File: src/rtl/ex_pipe_ctrl_if.sv
// EX-stage sequencer bus: ID/EX and IF/ID hazard inputs, pipe control outputs.
interface ex_pipe_ctrl_if #(
   parameter int CNT_W = 32
);
   logic             VALID_DE;
   logic             MEMREAD_DE;
   logic             MC_OP_DE;
   logic [4:0]       RD_DE;
   logic [4:0]       RS1_FD;
   logic [4:0]       RS2_FD;
   logic             USE_RS1_FD;
   logic             USE_RS2_FD;
   logic             isBranch_E;
   logic [31:0]      PC_IMM_E;
   logic             STALL_F;
   logic             STALL_D;
   logic             HOLD_E;
   logic             BUBBLE_E;
   logic             FLUSH_D;
   logic             PC_SEL;
   logic [31:0]      PC_TGT;
   logic             MC_DONE;
   logic             BUSY;
   logic [CNT_W-1:0] STALL_CNT;
   logic [CNT_W-1:0] REDIR_CNT;

   modport slave (
      input  VALID_DE, MEMREAD_DE, MC_OP_DE, RD_DE, RS1_FD, RS2_FD,
             USE_RS1_FD, USE_RS2_FD, isBranch_E, PC_IMM_E,
      output STALL_F, STALL_D, HOLD_E, BUBBLE_E, FLUSH_D, PC_SEL, PC_TGT,
             MC_DONE, BUSY, STALL_CNT, REDIR_CNT
   );

   modport master (
      output VALID_DE, MEMREAD_DE, MC_OP_DE, RD_DE, RS1_FD, RS2_FD,
             USE_RS1_FD, USE_RS2_FD, isBranch_E, PC_IMM_E,
      input  STALL_F, STALL_D, HOLD_E, BUBBLE_E, FLUSH_D, PC_SEL, PC_TGT,
             MC_DONE, BUSY, STALL_CNT, REDIR_CNT
   );
endinterface

File: src/rtl/ex_pipe_ctrl.sv
// EX-stage pipeline sequencer: branch redirect, load-use bubble, multi-cycle
// op hold, plus stall/redirect perf counters.
module ex_pipe_ctrl #(
   parameter int MC_LAT = 4,
   parameter int CNT_W  = 32
) (
   input  logic              CLK,
   input  logic              RST_N,
   ex_pipe_ctrl_if.slave     bus
);
   localparam int CW = $clog2(MC_LAT) + 1;
   // first cycle of the op is spent in RUN, so the wait count starts at LAT-2
   localparam logic [CW-1:0] CNT_INIT = (MC_LAT > 1) ? CW'(MC_LAT - 2) : '0;

   typedef enum logic {RUN, MC_WAIT} state_t;

   state_t           state_q, state_d;
   logic [CW-1:0]    cnt_q, cnt_d;
   logic [CNT_W-1:0] stall_cnt_q, stall_cnt_d;
   logic [CNT_W-1:0] redir_cnt_q, redir_cnt_d;

   logic        stall_f, stall_d, hold_e, bubble_e, flush_d, pc_sel, mc_done, busy;
   logic [31:0] pc_tgt;
   logic        load_use;

   assign load_use = bus.VALID_DE & bus.MEMREAD_DE & (bus.RD_DE != 5'd0) &
                     ((bus.USE_RS1_FD & (bus.RS1_FD == bus.RD_DE)) |
                      (bus.USE_RS2_FD & (bus.RS2_FD == bus.RD_DE)));

   // next-state and control outputs; everything is forced low while in reset
   always_comb begin
      state_d  = state_q;
      cnt_d    = cnt_q;
      stall_f  = 1'b0;
      stall_d  = 1'b0;
      hold_e   = 1'b0;
      bubble_e = 1'b0;
      flush_d  = 1'b0;
      pc_sel   = 1'b0;
      pc_tgt   = '0;
      mc_done  = 1'b0;
      busy     = 1'b0;
      if (RST_N) begin
         case (state_q)
            RUN: begin
               if (bus.VALID_DE & bus.MC_OP_DE) begin
                  // a multi-cycle op owns EX; any branch flag is not acted on
                  if (MC_LAT > 1) begin
                     stall_f = 1'b1;
                     stall_d = 1'b1;
                     hold_e  = 1'b1;
                     state_d = MC_WAIT;
                     cnt_d   = CNT_INIT;
                  end else begin
                     mc_done = 1'b1;
                  end
               end else if (bus.VALID_DE & bus.isBranch_E) begin
                  // the flush kills the dependent instruction, so no load-use stall
                  pc_sel   = 1'b1;
                  pc_tgt   = bus.PC_IMM_E;
                  flush_d  = 1'b1;
                  bubble_e = 1'b1;
               end else if (load_use) begin
                  stall_f  = 1'b1;
                  stall_d  = 1'b1;
                  bubble_e = 1'b1;
               end
            end
            MC_WAIT: begin
               busy = 1'b1;
               if (cnt_q != '0) begin
                  stall_f = 1'b1;
                  stall_d = 1'b1;
                  hold_e  = 1'b1;
                  cnt_d   = cnt_q - 1'b1;
               end else begin
                  mc_done = 1'b1;
                  state_d = RUN;
               end
            end
            default: state_d = RUN;
         endcase
      end
   end

   // perf counters wrap naturally
   always_comb begin
      stall_cnt_d = stall_cnt_q + CNT_W'(stall_f);
      redir_cnt_d = redir_cnt_q + CNT_W'(pc_sel);
   end

   // state, wait counter and perf counter registers
   always_ff @(posedge CLK) begin
      if (!RST_N) begin
         state_q     <= RUN;
         cnt_q       <= '0;
         stall_cnt_q <= '0;
         redir_cnt_q <= '0;
      end else begin
         state_q     <= state_d;
         cnt_q       <= cnt_d;
         stall_cnt_q <= stall_cnt_d;
         redir_cnt_q <= redir_cnt_d;
      end
   end

   assign bus.STALL_F   = stall_f;
   assign bus.STALL_D   = stall_d;
   assign bus.HOLD_E    = hold_e;
   assign bus.BUBBLE_E  = bubble_e;
   assign bus.FLUSH_D   = flush_d;
   assign bus.PC_SEL    = pc_sel;
   assign bus.PC_TGT    = pc_tgt;
   assign bus.MC_DONE   = mc_done;
   assign bus.BUSY      = busy;
   assign bus.STALL_CNT = stall_cnt_q;
   assign bus.REDIR_CNT = redir_cnt_q;
endmodule

File: src/flat_wrapper.sv
// flat-port wrapper written by rule: the top's interface ports become plain ports
module ex_pipe_ctrl_flat 
#(
   parameter int MC_LAT = 4,
   parameter int CNT_W  = 32
)
  (CLK, RST_N, bus_VALID_DE, bus_MEMREAD_DE, bus_MC_OP_DE, bus_RD_DE, bus_RS1_FD, bus_RS2_FD, bus_USE_RS1_FD, bus_USE_RS2_FD, bus_isBranch_E, bus_PC_IMM_E, bus_STALL_F, bus_STALL_D, bus_HOLD_E, bus_BUBBLE_E, bus_FLUSH_D, bus_PC_SEL, bus_PC_TGT, bus_MC_DONE, bus_BUSY, bus_STALL_CNT, bus_REDIR_CNT);
  ex_pipe_ctrl_if #(.CNT_W(CNT_W)) bus_i ();
  input  logic CLK;
  input  logic RST_N;
  input wire logic [$bits(bus_i.VALID_DE)-1:0] bus_VALID_DE;
  input wire logic [$bits(bus_i.MEMREAD_DE)-1:0] bus_MEMREAD_DE;
  input wire logic [$bits(bus_i.MC_OP_DE)-1:0] bus_MC_OP_DE;
  input wire logic [$bits(bus_i.RD_DE)-1:0] bus_RD_DE;
  input wire logic [$bits(bus_i.RS1_FD)-1:0] bus_RS1_FD;
  input wire logic [$bits(bus_i.RS2_FD)-1:0] bus_RS2_FD;
  input wire logic [$bits(bus_i.USE_RS1_FD)-1:0] bus_USE_RS1_FD;
  input wire logic [$bits(bus_i.USE_RS2_FD)-1:0] bus_USE_RS2_FD;
  input wire logic [$bits(bus_i.isBranch_E)-1:0] bus_isBranch_E;
  input wire logic [$bits(bus_i.PC_IMM_E)-1:0] bus_PC_IMM_E;
  output wire logic [$bits(bus_i.STALL_F)-1:0] bus_STALL_F;
  output wire logic [$bits(bus_i.STALL_D)-1:0] bus_STALL_D;
  output wire logic [$bits(bus_i.HOLD_E)-1:0] bus_HOLD_E;
  output wire logic [$bits(bus_i.BUBBLE_E)-1:0] bus_BUBBLE_E;
  output wire logic [$bits(bus_i.FLUSH_D)-1:0] bus_FLUSH_D;
  output wire logic [$bits(bus_i.PC_SEL)-1:0] bus_PC_SEL;
  output wire logic [$bits(bus_i.PC_TGT)-1:0] bus_PC_TGT;
  output wire logic [$bits(bus_i.MC_DONE)-1:0] bus_MC_DONE;
  output wire logic [$bits(bus_i.BUSY)-1:0] bus_BUSY;
  output wire logic [$bits(bus_i.STALL_CNT)-1:0] bus_STALL_CNT;
  output wire logic [$bits(bus_i.REDIR_CNT)-1:0] bus_REDIR_CNT;
  assign bus_i.VALID_DE = bus_VALID_DE;
  assign bus_i.MEMREAD_DE = bus_MEMREAD_DE;
  assign bus_i.MC_OP_DE = bus_MC_OP_DE;
  assign bus_i.RD_DE = bus_RD_DE;
  assign bus_i.RS1_FD = bus_RS1_FD;
  assign bus_i.RS2_FD = bus_RS2_FD;
  assign bus_i.USE_RS1_FD = bus_USE_RS1_FD;
  assign bus_i.USE_RS2_FD = bus_USE_RS2_FD;
  assign bus_i.isBranch_E = bus_isBranch_E;
  assign bus_i.PC_IMM_E = bus_PC_IMM_E;
  assign bus_STALL_F = bus_i.STALL_F;
  assign bus_STALL_D = bus_i.STALL_D;
  assign bus_HOLD_E = bus_i.HOLD_E;
  assign bus_BUBBLE_E = bus_i.BUBBLE_E;
  assign bus_FLUSH_D = bus_i.FLUSH_D;
  assign bus_PC_SEL = bus_i.PC_SEL;
  assign bus_PC_TGT = bus_i.PC_TGT;
  assign bus_MC_DONE = bus_i.MC_DONE;
  assign bus_BUSY = bus_i.BUSY;
  assign bus_STALL_CNT = bus_i.STALL_CNT;
  assign bus_REDIR_CNT = bus_i.REDIR_CNT;
  ex_pipe_ctrl #(.MC_LAT(MC_LAT), .CNT_W(CNT_W)) u_core (.CLK(CLK), .RST_N(RST_N), .bus(bus_i));
endmodule
File: config.mk
export PLATFORM = ihp-sg13g2
export DESIGN_NAME = ex_pipe_ctrl_flat
export DESIGN_NICKNAME = d
export VERILOG_FILES = /design/src/rtl/ex_pipe_ctrl_if.sv /design/src/rtl/ex_pipe_ctrl.sv /design/src/flat_wrapper.sv
export SDC_FILE = /design/constraint.sdc
export NUM_CORES = 1
export LEC_CHECK = 0
export BUFFER_PORTS_ARGS = -buffer_cell sg13g2_buf_2
export CORE_MARGIN = 18
export CORE_UTILIZATION = 47
export DETAILED_ROUTE_END_ITERATION = 8
export GPL_ROUTABILITY_DRIVEN = 0
export PLACE_DENSITY = 0.79
export REMOVE_ABC_BUFFERS = 1
export SKIP_CTS_REPAIR_TIMING = 1
export SLEW_MARGIN = 0
export SYNTH_ARGS = -nofsm -noshare
export SYNTH_HDL_FRONTEND = slang
export SYNTH_SLANG_ARGS = --single-unit
export TNS_END_PERCENT = 100
File: constraint.sdc
create_clock -name CLK -period 1.41 [get_ports CLK]
set_clock_uncertainty 0.05 [all_clocks]
set_input_delay 0.141 -clock CLK [delete_from_list [all_inputs] [get_ports CLK]]
set_output_delay 0.141 -clock CLK [all_outputs]
set_load 0.05 [all_outputs]
File: ihp-sg13g2_excerpts/config.mk
# Some lines of ihp-sg13g2/config.mk
# The design's config.mk overrides what is set with ?=.
export DONT_USE_CELLS += \
sg13g2_lgcp_1 \
sg13g2_sighold \
sg13g2_slgcp_1 \
sg13g2_dfrbp_2
export IO_PLACER_V ?= Metal2
export IO_PLACER_H ?= Metal3
export CORE_MARGIN ?= 17.5
export PLACE_DENSITY ?= 0.65
export MIN_ROUTING_LAYER    ?= Metal2
export MAX_ROUTING_LAYER    ?= Metal5
File: ihp-sg13g2_excerpts/tech.lef
# Some lines of ihp-sg13g2/lef/sg13g2_tech.lef
LAYER Metal2
  TYPE ROUTING ;
  DIRECTION VERTICAL ;
  PITCH 0.48 ;
  WIDTH 0.20 ;
END Metal2
LAYER Metal3
  TYPE ROUTING ;
  DIRECTION HORIZONTAL ;
  PITCH 0.42 ;
  WIDTH 0.20 ;
END Metal3
LAYER Metal4
  TYPE ROUTING ;
  DIRECTION VERTICAL ;
  PITCH 0.48 ;
  WIDTH 0.20 ;
END Metal4
LAYER Metal5
  TYPE ROUTING ;
  DIRECTION HORIZONTAL ;
  PITCH 0.42 ;
  WIDTH 0.20 ;
END Metal5
# Some lines of ihp-sg13g2/lef/sg13g2_stdcell.lef
SITE CoreSite
  CLASS CORE ;
  SIZE 0.48 BY 3.78 ;
END CoreSite
File: ihp-sg13g2_excerpts/setRC.tcl
# Some lines of ihp-sg13g2/setRC.tcl
# Resistance in kohm and capacitance in pF, per um of wire. Final timing uses extracted values instead.
set_layer_rc -layer Metal2 -resistance 2.53519E-03 -capacitance 1.69121E-04
set_layer_rc -layer Metal3 -resistance 1.54329E-03 -capacitance 1.82832E-04
set_layer_rc -layer Metal4 -resistance 6.31424E-04 -capacitance 1.66454E-04
set_layer_rc -layer Metal5 -resistance 6.84051E-04 -capacitance 8.57431E-05
set_wire_rc -signal -resistance 2.07259E-03 -capacitance 1.73072E-04
set_wire_rc -clock -resistance 2.48603E-03 -capacitance 1.44812E-04
File: ihp-sg13g2_excerpts/cells.lib
/* Excerpt of the cell library that the flow read, with its values unchanged. Cells: for some kinds
   of gate, the type with the most instances after synthesis (run 1). It also covers part of the
   worst setup path after layout (run 1). Some of that path's arcs have their delay table, in full.
   Other cells, attributes and tables are omitted. */
/* ihp-sg13g2/lib/sg13g2_stdcell_typ_1p20V_25C.lib */
library (sg13g2_stdcell_typ_1p20V_25C) {
  delay_model : table_lookup;
  capacitive_load_unit (1,pf);
  leakage_power_unit : "1pW";
  time_unit : "1ns";
  voltage_unit : "1V";
  nom_temperature : 25;
  nom_voltage : 1.2;
  operating_conditions (sg13g2_stdcell_typ_1p20V_25C) {
    process : 1;
    temperature : 25;
    voltage : 1.2;
  }
  lu_table_template (TIMING_DELAY_7x7ds1) {
    variable_1 : input_net_transition;
    variable_2 : total_output_net_capacitance;
  }
  cell (sg13g2_and2_1) {
    area : 9.072;
    cell_leakage_power : 137.61;
    pin (X) {
      direction : "output";
      function : "(A*B)";
    }
    pin (A) {
      direction : "input";
      capacitance : 0.00254256;
      rise_capacitance : 0.00254437;
      fall_capacitance : 0.00254074;
    }
    pin (B) {
      direction : "input";
      capacitance : 0.00253612;
      rise_capacitance : 0.0025895;
      fall_capacitance : 0.00248274;
    }
  }
  cell (sg13g2_buf_16) {
    area : 45.36;
    pin (X) {
      direction : "output";
      function : "A";
      timing () {
        related_pin : "A";
        timing_sense : positive_unate;
        timing_type : combinational;
        cell_rise (TIMING_DELAY_7x7ds1) {
          index_1 ("0.0186, 0.0966, 0.174, 0.3294, 0.6408, 1.263, 2.5074");
          index_2 ("0.001, 0.3744, 0.624, 1.0368, 1.728, 2.88, 4.8");
          values ( \
            "0.0559696, 0.129942, 0.174003, 0.246122, 0.366899, 0.567565, 0.901839", \
            "0.09361, 0.168776, 0.212744, 0.284899, 0.405533, 0.606663, 0.940961", \
            "0.118026, 0.195208, 0.238981, 0.311206, 0.431669, 0.632459, 0.966917", \
            "0.153532, 0.234971, 0.278392, 0.350112, 0.470125, 0.670778, 1.00496", \
            "0.20233, 0.294003, 0.336776, 0.408536, 0.527923, 0.72739, 1.06152", \
            "0.267844, 0.375442, 0.419163, 0.490642, 0.60992, 0.808407, 1.14129", \
            "0.357741, 0.487835, 0.534002, 0.609052, 0.728364, 0.926306, 1.25873" \
          );
        }
      }
    }
    pin (A) {
      direction : "input";
      capacitance : 0.0170499;
      rise_capacitance : 0.0173358;
      fall_capacitance : 0.016764;
    }
  }
  cell (sg13g2_dfrbpq_1) {
    area : 48.9888;
    cell_leakage_power : 510.516;
    pin (Q) {
      direction : "output";
      function : "IQ";
    }
    pin (CLK) {
      direction : "input";
      capacitance : 0.00276968;
      rise_capacitance : 0.00296935;
      fall_capacitance : 0.00253673;
    }
    pin (D) {
      direction : "input";
      capacitance : 0.00141962;
      rise_capacitance : 0.00140953;
      fall_capacitance : 0.00142972;
    }
    pin (RESET_B) {
      direction : "input";
      capacitance : 0.00508666;
      rise_capacitance : 0.00509659;
      fall_capacitance : 0.00507838;
    }
    ff (IQ,IQN) {
      clear : "RESET_B'";
      clocked_on : "CLK";
      next_state : "D";
    }
  }
  cell (sg13g2_dfrbpq_2) {
    area : 50.8032;
    pin (Q) {
      direction : "output";
      function : "IQ";
      timing () {
        related_pin : "CLK";
        timing_sense : non_unate;
        timing_type : rising_edge;
        cell_fall (TIMING_DELAY_7x7ds1) {
          index_1 ("0.0186, 0.0966, 0.174, 0.3294, 0.6408, 1.263, 2.5074");
          index_2 ("0.001, 0.0468, 0.078, 0.1296, 0.216, 0.36, 0.6");
          values ( \
            "0.166796, 0.229169, 0.264228, 0.321604, 0.417295, 0.576601, 0.841756", \
            "0.204373, 0.266674, 0.301771, 0.359087, 0.454836, 0.614001, 0.879566", \
            "0.229688, 0.291984, 0.327085, 0.384473, 0.480137, 0.639458, 0.904642", \
            "0.266348, 0.328652, 0.363775, 0.42114, 0.516847, 0.676008, 0.941281", \
            "0.317347, 0.379652, 0.414753, 0.472102, 0.567793, 0.727, 0.992259", \
            "0.386113, 0.448498, 0.483598, 0.540978, 0.636648, 0.795895, 1.06114", \
            "0.47277, 0.535037, 0.570129, 0.627507, 0.723248, 0.882508, 1.14765" \
          );
        }
      }
    }
    pin (CLK) {
      direction : "input";
      capacitance : 0.00277906;
      rise_capacitance : 0.00297907;
      fall_capacitance : 0.00254571;
    }
    pin (D) {
      direction : "input";
      capacitance : 0.00142328;
      rise_capacitance : 0.00141333;
      fall_capacitance : 0.00143324;
    }
    pin (RESET_B) {
      direction : "input";
      capacitance : 0.00513072;
      rise_capacitance : 0.00514108;
      fall_capacitance : 0.00512209;
    }
    ff (IQ,IQN) {
      clear : "RESET_B'";
      clocked_on : "CLK";
      next_state : "D";
    }
  }
  cell (sg13g2_nand2_1) {
    area : 7.2576;
    cell_leakage_power : 81.2456;
    pin (Y) {
      direction : "output";
      function : "!(A*B)";
    }
    pin (A) {
      direction : "input";
      capacitance : 0.00288593;
      rise_capacitance : 0.00292764;
      fall_capacitance : 0.00284422;
    }
    pin (B) {
      direction : "input";
      capacitance : 0.00297812;
      rise_capacitance : 0.00309603;
      fall_capacitance : 0.0028602;
    }
  }
  cell (sg13g2_nor2_1) {
    area : 7.2576;
    cell_leakage_power : 82.9235;
    pin (Y) {
      direction : "output";
      function : "!(A+B)";
    }
    pin (A) {
      direction : "input";
      capacitance : 0.00304068;
      rise_capacitance : 0.00301218;
      fall_capacitance : 0.00306918;
    }
    pin (B) {
      direction : "input";
      capacitance : 0.00291906;
      rise_capacitance : 0.00299277;
      fall_capacitance : 0.00284534;
    }
  }
}
; ---- Word level (Yosys, flattened, before mapping)
; Index checks and enable logic that the tools add are counted.
[classes]
n_reduce_logical = 3
muxes = 29
add_sub_neg = 3
n_eq_ne = 4
bitwise = 9
[ops]
columns = cell, n
row1 = 2-to-1 mux 32 bit, 4
row2 = adder 32 x 1 -> 32 bit, 2
row3 = 2-to-1 mux 1 bit, 20
row4 = == test 5 bit, 2
row5 = AND 1 bit, 7
row6 = 2-to-1 mux 3 bit, 2
row7 = case mux 3 bit (2 select lines), 1
row8 = nonzero test 5 bit, 1
row9 = case mux 1 bit (2 select lines), 2
row10 = nonzero test 3 bit, 1
row11 = "subtractor 3 x 1 -> 3 bit, second input constant", 1
row12 = "inequality test 2 x 1 -> 1 bit, second input constant", 1
row13 = "inequality test 2 bit, second input constant", 1
row14 = AND reduction 2 bit, 1
row15 = inverter 1 bit, 1
row16 = bitwise OR 1 bit, 1
[word_totals]
input_bits = 55
word_cells = 52
ff_bits = 68

; ---- Depth between registers and ports, before layout
; Gate-level depths: netlist (run 1).
[depth]
word_depth = 10
ltp_mapped = 10
mapped_depth_nobuf = 6

; ---- Worst setup path after synthesis (run 1)
; OpenSTA, ideal clock, no wires.
[synth_timing]
path_kind = reg2reg
start = register u_core.redir_cnt_q[4], in the netlist u_core.bus.REDIR_CNT[4]
end = register u_core.redir_cnt_q[31], in the netlist u_core.bus.REDIR_CNT[31]
path_stages_with_launch = 9
t_arrival_ns = 1.441
path_slack_ns = -0.199
required_time_ns = 1.242
synth_period_minus_slack_ns = 1.609
n_path_buf = 2
cell_sequence = dfrbpq_1 -> and2_1 -> buf_2 -> and4_1 -> nand4_1 -> buf_1 -> nor4_2 -> nand3_1 -> mux2_1
[synth_via]
elab_chain_cells = 1
[synth_lines]
columns = item, line
row1 = start: declaration, ex_pipe_ctrl.sv:20  ; logic [CNT_W-1:0] redir_cnt_q, redir_cnt_d;
row2 = start signal: assignment, ex_pipe_ctrl.sv:103  ; redir_cnt_q <= redir_cnt_d;
row3 = adder 32 x 1 -> 32 bit, ex_pipe_ctrl.sv:89  ; redir_cnt_d = redir_cnt_q + CNT_W'(pc_sel);
; No other way between the ends.
; A chain may end at the register's enable or synchronous reset.

; ---- Worst setup path in the final report (run 1)
[layout_timing]
start = register u_core.state_q
end = output port bus_STALL_D
[layout_via]
elab_chain_cells = 3
[layout_lines]
columns = item, line
row1 = start: declaration, ex_pipe_ctrl.sv:17  ; state_t state_q, state_d;
row2 = start signal: assignment, ex_pipe_ctrl.sv:100  ; state_q <= state_d;
row3 = inverter 1 bit, ex_pipe_ctrl.sv:44  ; case (state_q)
row4 = case mux 1 bit (2 select lines) *, ex_pipe_ctrl.sv:44
row5 = 2-to-1 mux 1 bit *, ex_pipe_ctrl.sv:43  ; if (RST_N) begin
row6 = end: declaration, flat_wrapper.sv:22  ; output wire logic [$bits(bus_i.STALL_D)-1:0] bus_STALL_D;
; Every way passes the cells marked *; elsewhere a longest branch is shown, timed or not.

; ---- Cells and area after synthesis (run 1), for the excerpt's cell types
[synth_cell_usage]
columns = cell, n, area_um2
row1 = dfrbpq_1, 68, 3331.2
row2 = and2_1, 68, 616.9
row3 = nor2_1, 62, 450.0
row4 = nand2_1, 27, 196.0
row5 = types not in the excerpt (27), 228, 2627.2
row6 = all cells, 453, 7221.3

; ---- Slew, load and delay along the final worst setup path (run 1)
; Extracted parasitics: loads include the wires, and delays are computed at the effective capacitance, not at the whole load.
[layout_launch]
path_kind = reg2out
launch_clk_at_ns = 0.3299
[layout_arcs]
columns = cell, pins, edge_in_out, input_wire_delay_ns, input_transition_ns, fanout, load_pF, arc_delay_ns
row1 = dfrbpq_2, CLK->Q, rise->fall, 0.0000, 0.0326, 2, 0.0182, 0.1967
row2 = buf_8, A->X, fall->fall, 0.0004, 0.0406, 4, 0.0201, 0.0802
row3 = nor2b_2, B_N->Y, fall->fall, 0.0005, 0.0236, 3, 0.0194, 0.0963
row4 = a21oi_2, A2->Y, fall->rise, 0.0004, 0.0531, 2, 0.0140, 0.1019
row5 = buf_1, A->X, rise->rise, 0.0002, 0.0900, 3, 0.0141, 0.1189
row6 = nand2_1, A->Y, rise->fall, 0.0002, 0.0667, 1, 0.0060, 0.0675
row7 = o21ai_1, A2->Y, fall->rise, 0.0001, 0.0521, 2, 0.0092, 0.1299
row8 = buf_4, A->X, rise->rise, 0.0001, 0.1247, 3, 0.0252, 0.1434
row9 = buf_8, A->X, rise->rise, 0.0005, 0.0447, 2, 0.0380, 0.0829
row10 = buf_16, A->X, rise->rise, 0.0005, 0.0322, 1, 0.0540, 0.0728
[layout_capture]
t_arrival_ns = 1.4242
required_time_ns = 1.2190
path_slack_ns = -0.2052

==> impl_metrics.csv, run 1 <==
group,metric,value,unit
place,io_buffers,158,
logic_synthesis,synth.avg_cell_area,15.9,um2
critical_path,r2r-end,"u_core.bus.STALL_CNT[1]",
logic_synthesis,synth_comb_area_leader,"simple AND/OR/NAND/NOR gates",
critical_path,reg2reg_slack,-0.19,ns
floorplan,num_rows,32,
logic_synthesis,synth_compound_area_share,4.27,%
route,drc_errors,0,
logic_synthesis,synth_seq_area_share,46.1,%
floorplan,start_util,48.4,%
sta,fin_crit_sh,115,%
global_route,antenna_found_initial,0,
power,ir_worst_vdd,8.69,mV
power,leakagePower,329,nW
power,power_density,400,nW/um2
global_route,grt_pass1_vias,4015,
logic_synthesis,synthXorXnorAreaFrac,8.24,%
clock_tree,htreeDepth,4,
power,fin_total_pwr,0.00451,W
sta,tightest_slew,0.220,ns
layout,drive_gt1_share,29.3,%
min_path,holdCritPathClass,"in2reg",
layout,fillers,629,
route,drt_iter0_drc,353,
critical_path,cp.required,1.22,ns
critical_path,cp_data_arrival_time,1.42,ns
sta,slew-limit-headroom,91.2,%
sta,fmax,0.619,GHz
logic_synthesis,syn-cell-area,7220,um2
layout,final_cell_mix,"buf_2, buf_1, tiehi",
global_route,grt_pass1_wl,26900,um
layout,regArea,3340,um2
global_route,grt_use_total,9.07,%
clock_tree,cts_tree,"built",
logic_synthesis,synthMuxAreaShare,6.03,%
floorplan,core,14900,um2
layout,layout-area-overhead-vs-synth,56.1,%
logic_synthesis,synthSimpleGateAreaFrac,30.1,%
logic_synthesis,synth_cell_types,31,
floorplan,die-area,25600,um2
run_status,status,"finished, violations left",
clock_tree,path_clk_slew,0.03,ns
sta,drv_fanout,1,
sta,hold_viol_final,0,
floorplan,chipWidth,160,um
clock_tree,clock_path_buffers,2,
sta,layout_setup_ws,-0.205,ns
global_route,grt_max_degree,17,
critical_path,crit_slowest_cell,"dfrbpq_2",
critical_path,start_kind,"register",
logic_synthesis,syn_inst,453,
route,via_per_inst,5.42,
place,hpwl,14100,um
floorplan,fp.dieH,160,um
clock_tree,cts_sinks,68,
layout,diodes,0,
critical_path,crit_chain,"buf_8 > nor2b_2 > a21oi_2 > buf_1 > nand2_1 > o21ai_1 > buf_4 > buf_8 > buf_16",
critical_path,crit_type,"reg2out",
layout,multi_input_area,3650,um2
sta,rsz0062_at_grt,"true",
floorplan,n_tap_cell,0,
critical_path,crit_buf_inv,5,
critical_path,startpoint,"u_core.state_q",
critical_path,critPathCaptureType,"output port",
critical_path,r2r_cells,12,
clock_tree,clock-root-buffer,"buf_4",
critical_path,worst-path-stages,9,
logic_synthesis,synth_flop_cell,"dfrbpq_1",
layout,final_common_cell,"buf_2",
critical_path,r2r_start,"u_core.state_q",
logic_synthesis,ys_seq_elements,68,
route,totalWireLength,19900,um
sta,tns,-5.76,ns
sta,finalSetupViolations,56,
route,firstDrtPassIters,5,
floorplan,io_pins,159,
clock_tree,cts_made_buffers,17,
route,via_count,4327,
run_status,violations,"max-fanout violations, negative setup slack",
critical_path,cp_common_cell,"buf_8",
clock_tree,clk_latency,0.33,ns
critical_path,endpoint,"bus_STALL_D",
critical_path,crit_family,"buffers and inverters",
logic_synthesis,yosysWarnings,1,
sta,period_needed,1.62,ns
route,antenna_left,0,
critical_path,timing.critical_path.slowest_cell_delay,0.20,ns
layout,fin_nets,843,
route,post_drt_wl_per_cell,25.0,um
sta,report.final.slew_viol_count,0,
critical_path,crit_fanout,4,
global_route,grt-ovfl-total,0,
run,max_cap_violations,0,
-- layout make-up --
type | instances | area share [%]
multi-input combinational | 335 | 32.4
clock buffer | 17 | 3.48
sequential | 68 | 29.6
inverter | 17 | 0.837
tie | 68 | 4.38
timing repair buffer | 281 | 28.7
clock inverter | 12 | 0.580
-- power breakdown --
group	switching, W	internal, W	total, W
Sequential	0.00000495	0.00262	0.00263
Clock	0.000575	0.000880	0.00145
Combinational	0.000228	0.000197	0.000425
Total	0.000807	0.00370	0.00451
-- per-stage QoR --
stage                     instance area, um2  setup WS, ns  util (%)  hold slack [ns]  std cells
after global routing                   11300        -0.291      75.5           0.0987        798
final                                  11300        -0.205      75.5           0.0763        798
after CTS                              10100        -0.358      67.6           0.0678        770
after global placement                  9620       -0.0386      64.5            0.251        741
after floorplan                         7430         -1.26         -            0.178        488
after detailed placement                9620        -0.133      64.5            0.262        741
-- synth_stat cells (2+ instances only) --
library cell / count / share of area (%)
and2_1: 68 / 8.5
dfrbpq_1: 68 / 46
nor2_1: 62 / 6.2
nand2_1: 27 / 2.7
buf_1: 26 / 2.6
mux2_1: 24 / 6.0
nand3_1: 22 / 2.8
xnor2_1: 22 / 4.4
xor2_1: 19 / 3.8
inv_1: 17 / 1.3
nand4_1: 17 / 2.6
a21oi_1: 10 / 1.3
o21ai_1: 10 / 1.3
nor4_1: 9 / 1.4
a21o_1: 8 / 1.4
and3_1: 8 / 1.4
nor3_1: 8 / 1.0
and4_1: 6 / 1.2
nand2b_1: 4 / 0.50
buf_2: 3 / 0.38
nor4_2: 3 / 0.90
buf_8: 2 / 0.65
nand3b_1: 2 / 0.35
-- worst register-to-register path, delay by kind of cell (launching register included) --
family	cells	stage delay, ns
AND/OR/NAND/NOR	3	0.22
buffers and inverters	6	0.66
AO/OA/AOI/OAI	3	0.35
flip-flops	1	0.20
-- registers in the layout, indices dropped and copies added, names as in the netlist --
signal,cells
u_core.state_q,1
u_core.bus.REDIR_CNT,32
u_core.cnt_q,3
u_core.bus.STALL_CNT,32
-- logic make-up after synthesis --
logic type | count (synthesis)
and+or+nand+nor | 240
AOI/OAI and AO/OA | 30
buffers and inverters | 49
DFF | 68
xor gates and xnor gates | 41
other | 1
muxes | 24
-- layer usage --
metal   vias up  global-route usage, %  wire [um]  share of wire (%)
Metal5        -                      0         13              0.065
Metal4        4                      0       1170                5.9
Metal3      182                   12.0       6910                 35
Metal2     1971                   26.0      11800                 59
Metal1     2170                      -          -                  -
-- worst min path at each step --
| stage | from | end | slack (ns) | cells after the start |
|---|---|---|---|---|
| after floorplan | RST_N | u_core.cnt_q[1] | 0.18 | 1 |
| after global placement | u_core.cnt_q[2] | u_core.cnt_q[2] | 0.25 | 1 |
| after detailed placement | u_core.cnt_q[2] | u_core.cnt_q[2] | 0.26 | 1 |
| after CTS | bus_isBranch_E | u_core.bus.REDIR_CNT[1] | 0.07 | 5 |
| after global routing | bus_isBranch_E | u_core.bus.REDIR_CNT[1] | 0.1 | 5 |
| final | bus_isBranch_E | u_core.bus.REDIR_CNT[1] | 0.08 | 5 |
Power figures use the tool's default switching activity.
==> inputs of run 2 (changes only) <==
CORE_UTILIZATION = 50   (was 47)
PLACE_DENSITY = 0.8   (was 0.79)
clock period = 1.53 ns   (was 1.41 ns; I/O delays follow)
==> impl_metrics.csv, run 2 (same netlist as run 1, synthesis figures left out) <==
group,metric,value,unit
route,firstDrtPassIters,4,
sta,hold_ws,0.0956,ns
critical_path,critPathCaptureType,"register",
critical_path,cp_data_arrival_time,1.68,ns
layout,final_cell_mix,"buf_2, tiehi, buf_1",
place,hpwl,13000,um
power,power_density,387,nW/um2
route,antenna_left,0,
place,dp.cells,702,
floorplan,chipWidth,156,um
floorplan,num_rows,31,
clock_tree,cts_sinks,68,
route,via_count,3967,
sta,fin_crit_sh,99.0,%
place,io_buffers,158,
run_status,violations,"max-fanout violations",
sta,hold_viol_final,0,
floorplan,n_tap_cell,0,
place,pre_cts_slack,-0.00000488,ns
critical_path,reg2reg_slack,0.01,ns
sta,tns,0,ns
critical_path,cp.required,1.69,ns
clock_tree,clk_latency,0.33,ns
min_path,holdCritPathClass,"in2reg",
floorplan,fp.dieH,156,um
route,post_drt_wl_per_cell,23.7,um
sta,report.final.slew_viol_count,0,
global_route,grt_pass1_wl,24700,um
clock_tree,clock_path_buffers,2,
layout,diodes,0,
critical_path,crit_fanout,6,
critical_path,endpoint,"u_core.bus.REDIR_CNT[28]",
critical_path,crit_type,"reg2reg",
sta,finalSetupViolations,0,
route,totalWireLength,17900,um
sta,drv_fanout,1,
clock_tree,htreeDepth,4,
critical_path,r2r-end,"u_core.bus.REDIR_CNT[28]",
clock_tree,cts_made_buffers,17,
power,fin_total_pwr,0.00408,W
sta,fmax,0.660,GHz
layout,final_common_cell,"buf_2",
layout,drive_gt1_share,29.0,%
route,via_per_inst,5.25,
floorplan,io_pins,159,
floorplan,core,14000,um2
power,ir_worst_vdd,4.98,mV
power,leakagePower,299,nW
layout,final_cells,755,
route,drc_errors,0,
critical_path,startpoint,"u_core.bus.REDIR_CNT[6]",
critical_path,r2r_cells,8,
global_route,grt-ovfl-total,0,
floorplan,start_util,51.6,%
floorplan,die-area,24400,um2
global_route,grt_use_total,8.94,%
sta,rsz0062_at_grt,"true",
sta,layout_setup_ws,0.0150,ns
clock_tree,clock-root-buffer,"buf_4",
sta,slew-limit-headroom,91.1,%
route,drt_iter0_drc,255,
global_route,antenna_found_initial,0,
global_route,grt_pass1_vias,3756,
global_route,grt_max_degree,17,
clock_tree,path_clk_slew,0.03,ns
run,max_cap_violations,0,
sta,tightest_slew,0.223,ns
critical_path,start_kind,"register",
critical_path,r2r_start,"u_core.bus.REDIR_CNT[6]",
layout,fin_nets,800,
run_status,status,"finished, violations left",
clock_tree,cts_tree,"built",
sta,period_needed,1.52,ns
layout,layout-area-overhead-vs-synth,46.3,%
-- run 2: cell count changes in the layout (fill, tap and decap cells not counted), sizes merged --
cell,previous run,this run
buf,298,255
-- run 2: per-stage QoR --
stage	utilization, %	instance area, um2
2_1_floorplan	-	7430
3_3_place_gp	66.5	9320
3_5_place_dp	66.5	9320
4_1_cts	69.8	9770
5_1_grt	75.4	10600
6_report	75.4	10600
-- run 2: power by group --
group,switching (W),internal (W)
Combinational,0.000189,0.000148
Sequential,0.00000566,0.00242
Clock,0.000512,0.000811
Total,0.000707,0.00338
-- run 2: how the worst min path moves through the flow --
stage,from,endpoint,cells past startpoint
3_5_place_dp,u_core.cnt_q[2],u_core.cnt_q[2],1
2_1_floorplan,RST_N,u_core.cnt_q[1],1
5_1_grt,bus_VALID_DE,u_core.bus.REDIR_CNT[1],5
4_1_cts,bus_VALID_DE,u_core.bus.REDIR_CNT[1],5
3_3_place_gp,u_core.cnt_q[2],u_core.cnt_q[2],1
6_report,bus_isBranch_E,u_core.bus.REDIR_CNT[1],5
-- run 2: layer usage --
metal,GRT usage (%),routed length [um]
Metal2,25.5,11000
Metal3,11.9,6090
Metal4,0,761
Metal5,0,0
-- run 2: layout make-up --
| type | instances | area, um2 |
|---|---|---|
| multi-input combinational | 335 | 3600 |
| fill | 613 | 3440 |
| sequential | 68 | 3340 |
| timing repair buffer | 238 | 2580 |
| tie | 68 | 494 |
| clock buffer | 17 | 392 |
| inverter | 17 | 92.5 |
| clock inverter | 12 | 65.3 |
-- run 2: critical path, stage by stage, from the launching register on --
cell and delay, ns:
dfrbpq_2 0.20, and2_2 0.13, and4_2 0.22, nand4_1 0.15
buf_2 0.16, buf_1 0.13, nor4_2 0.18, xnor2_1 0.12
nor2_1 0.05
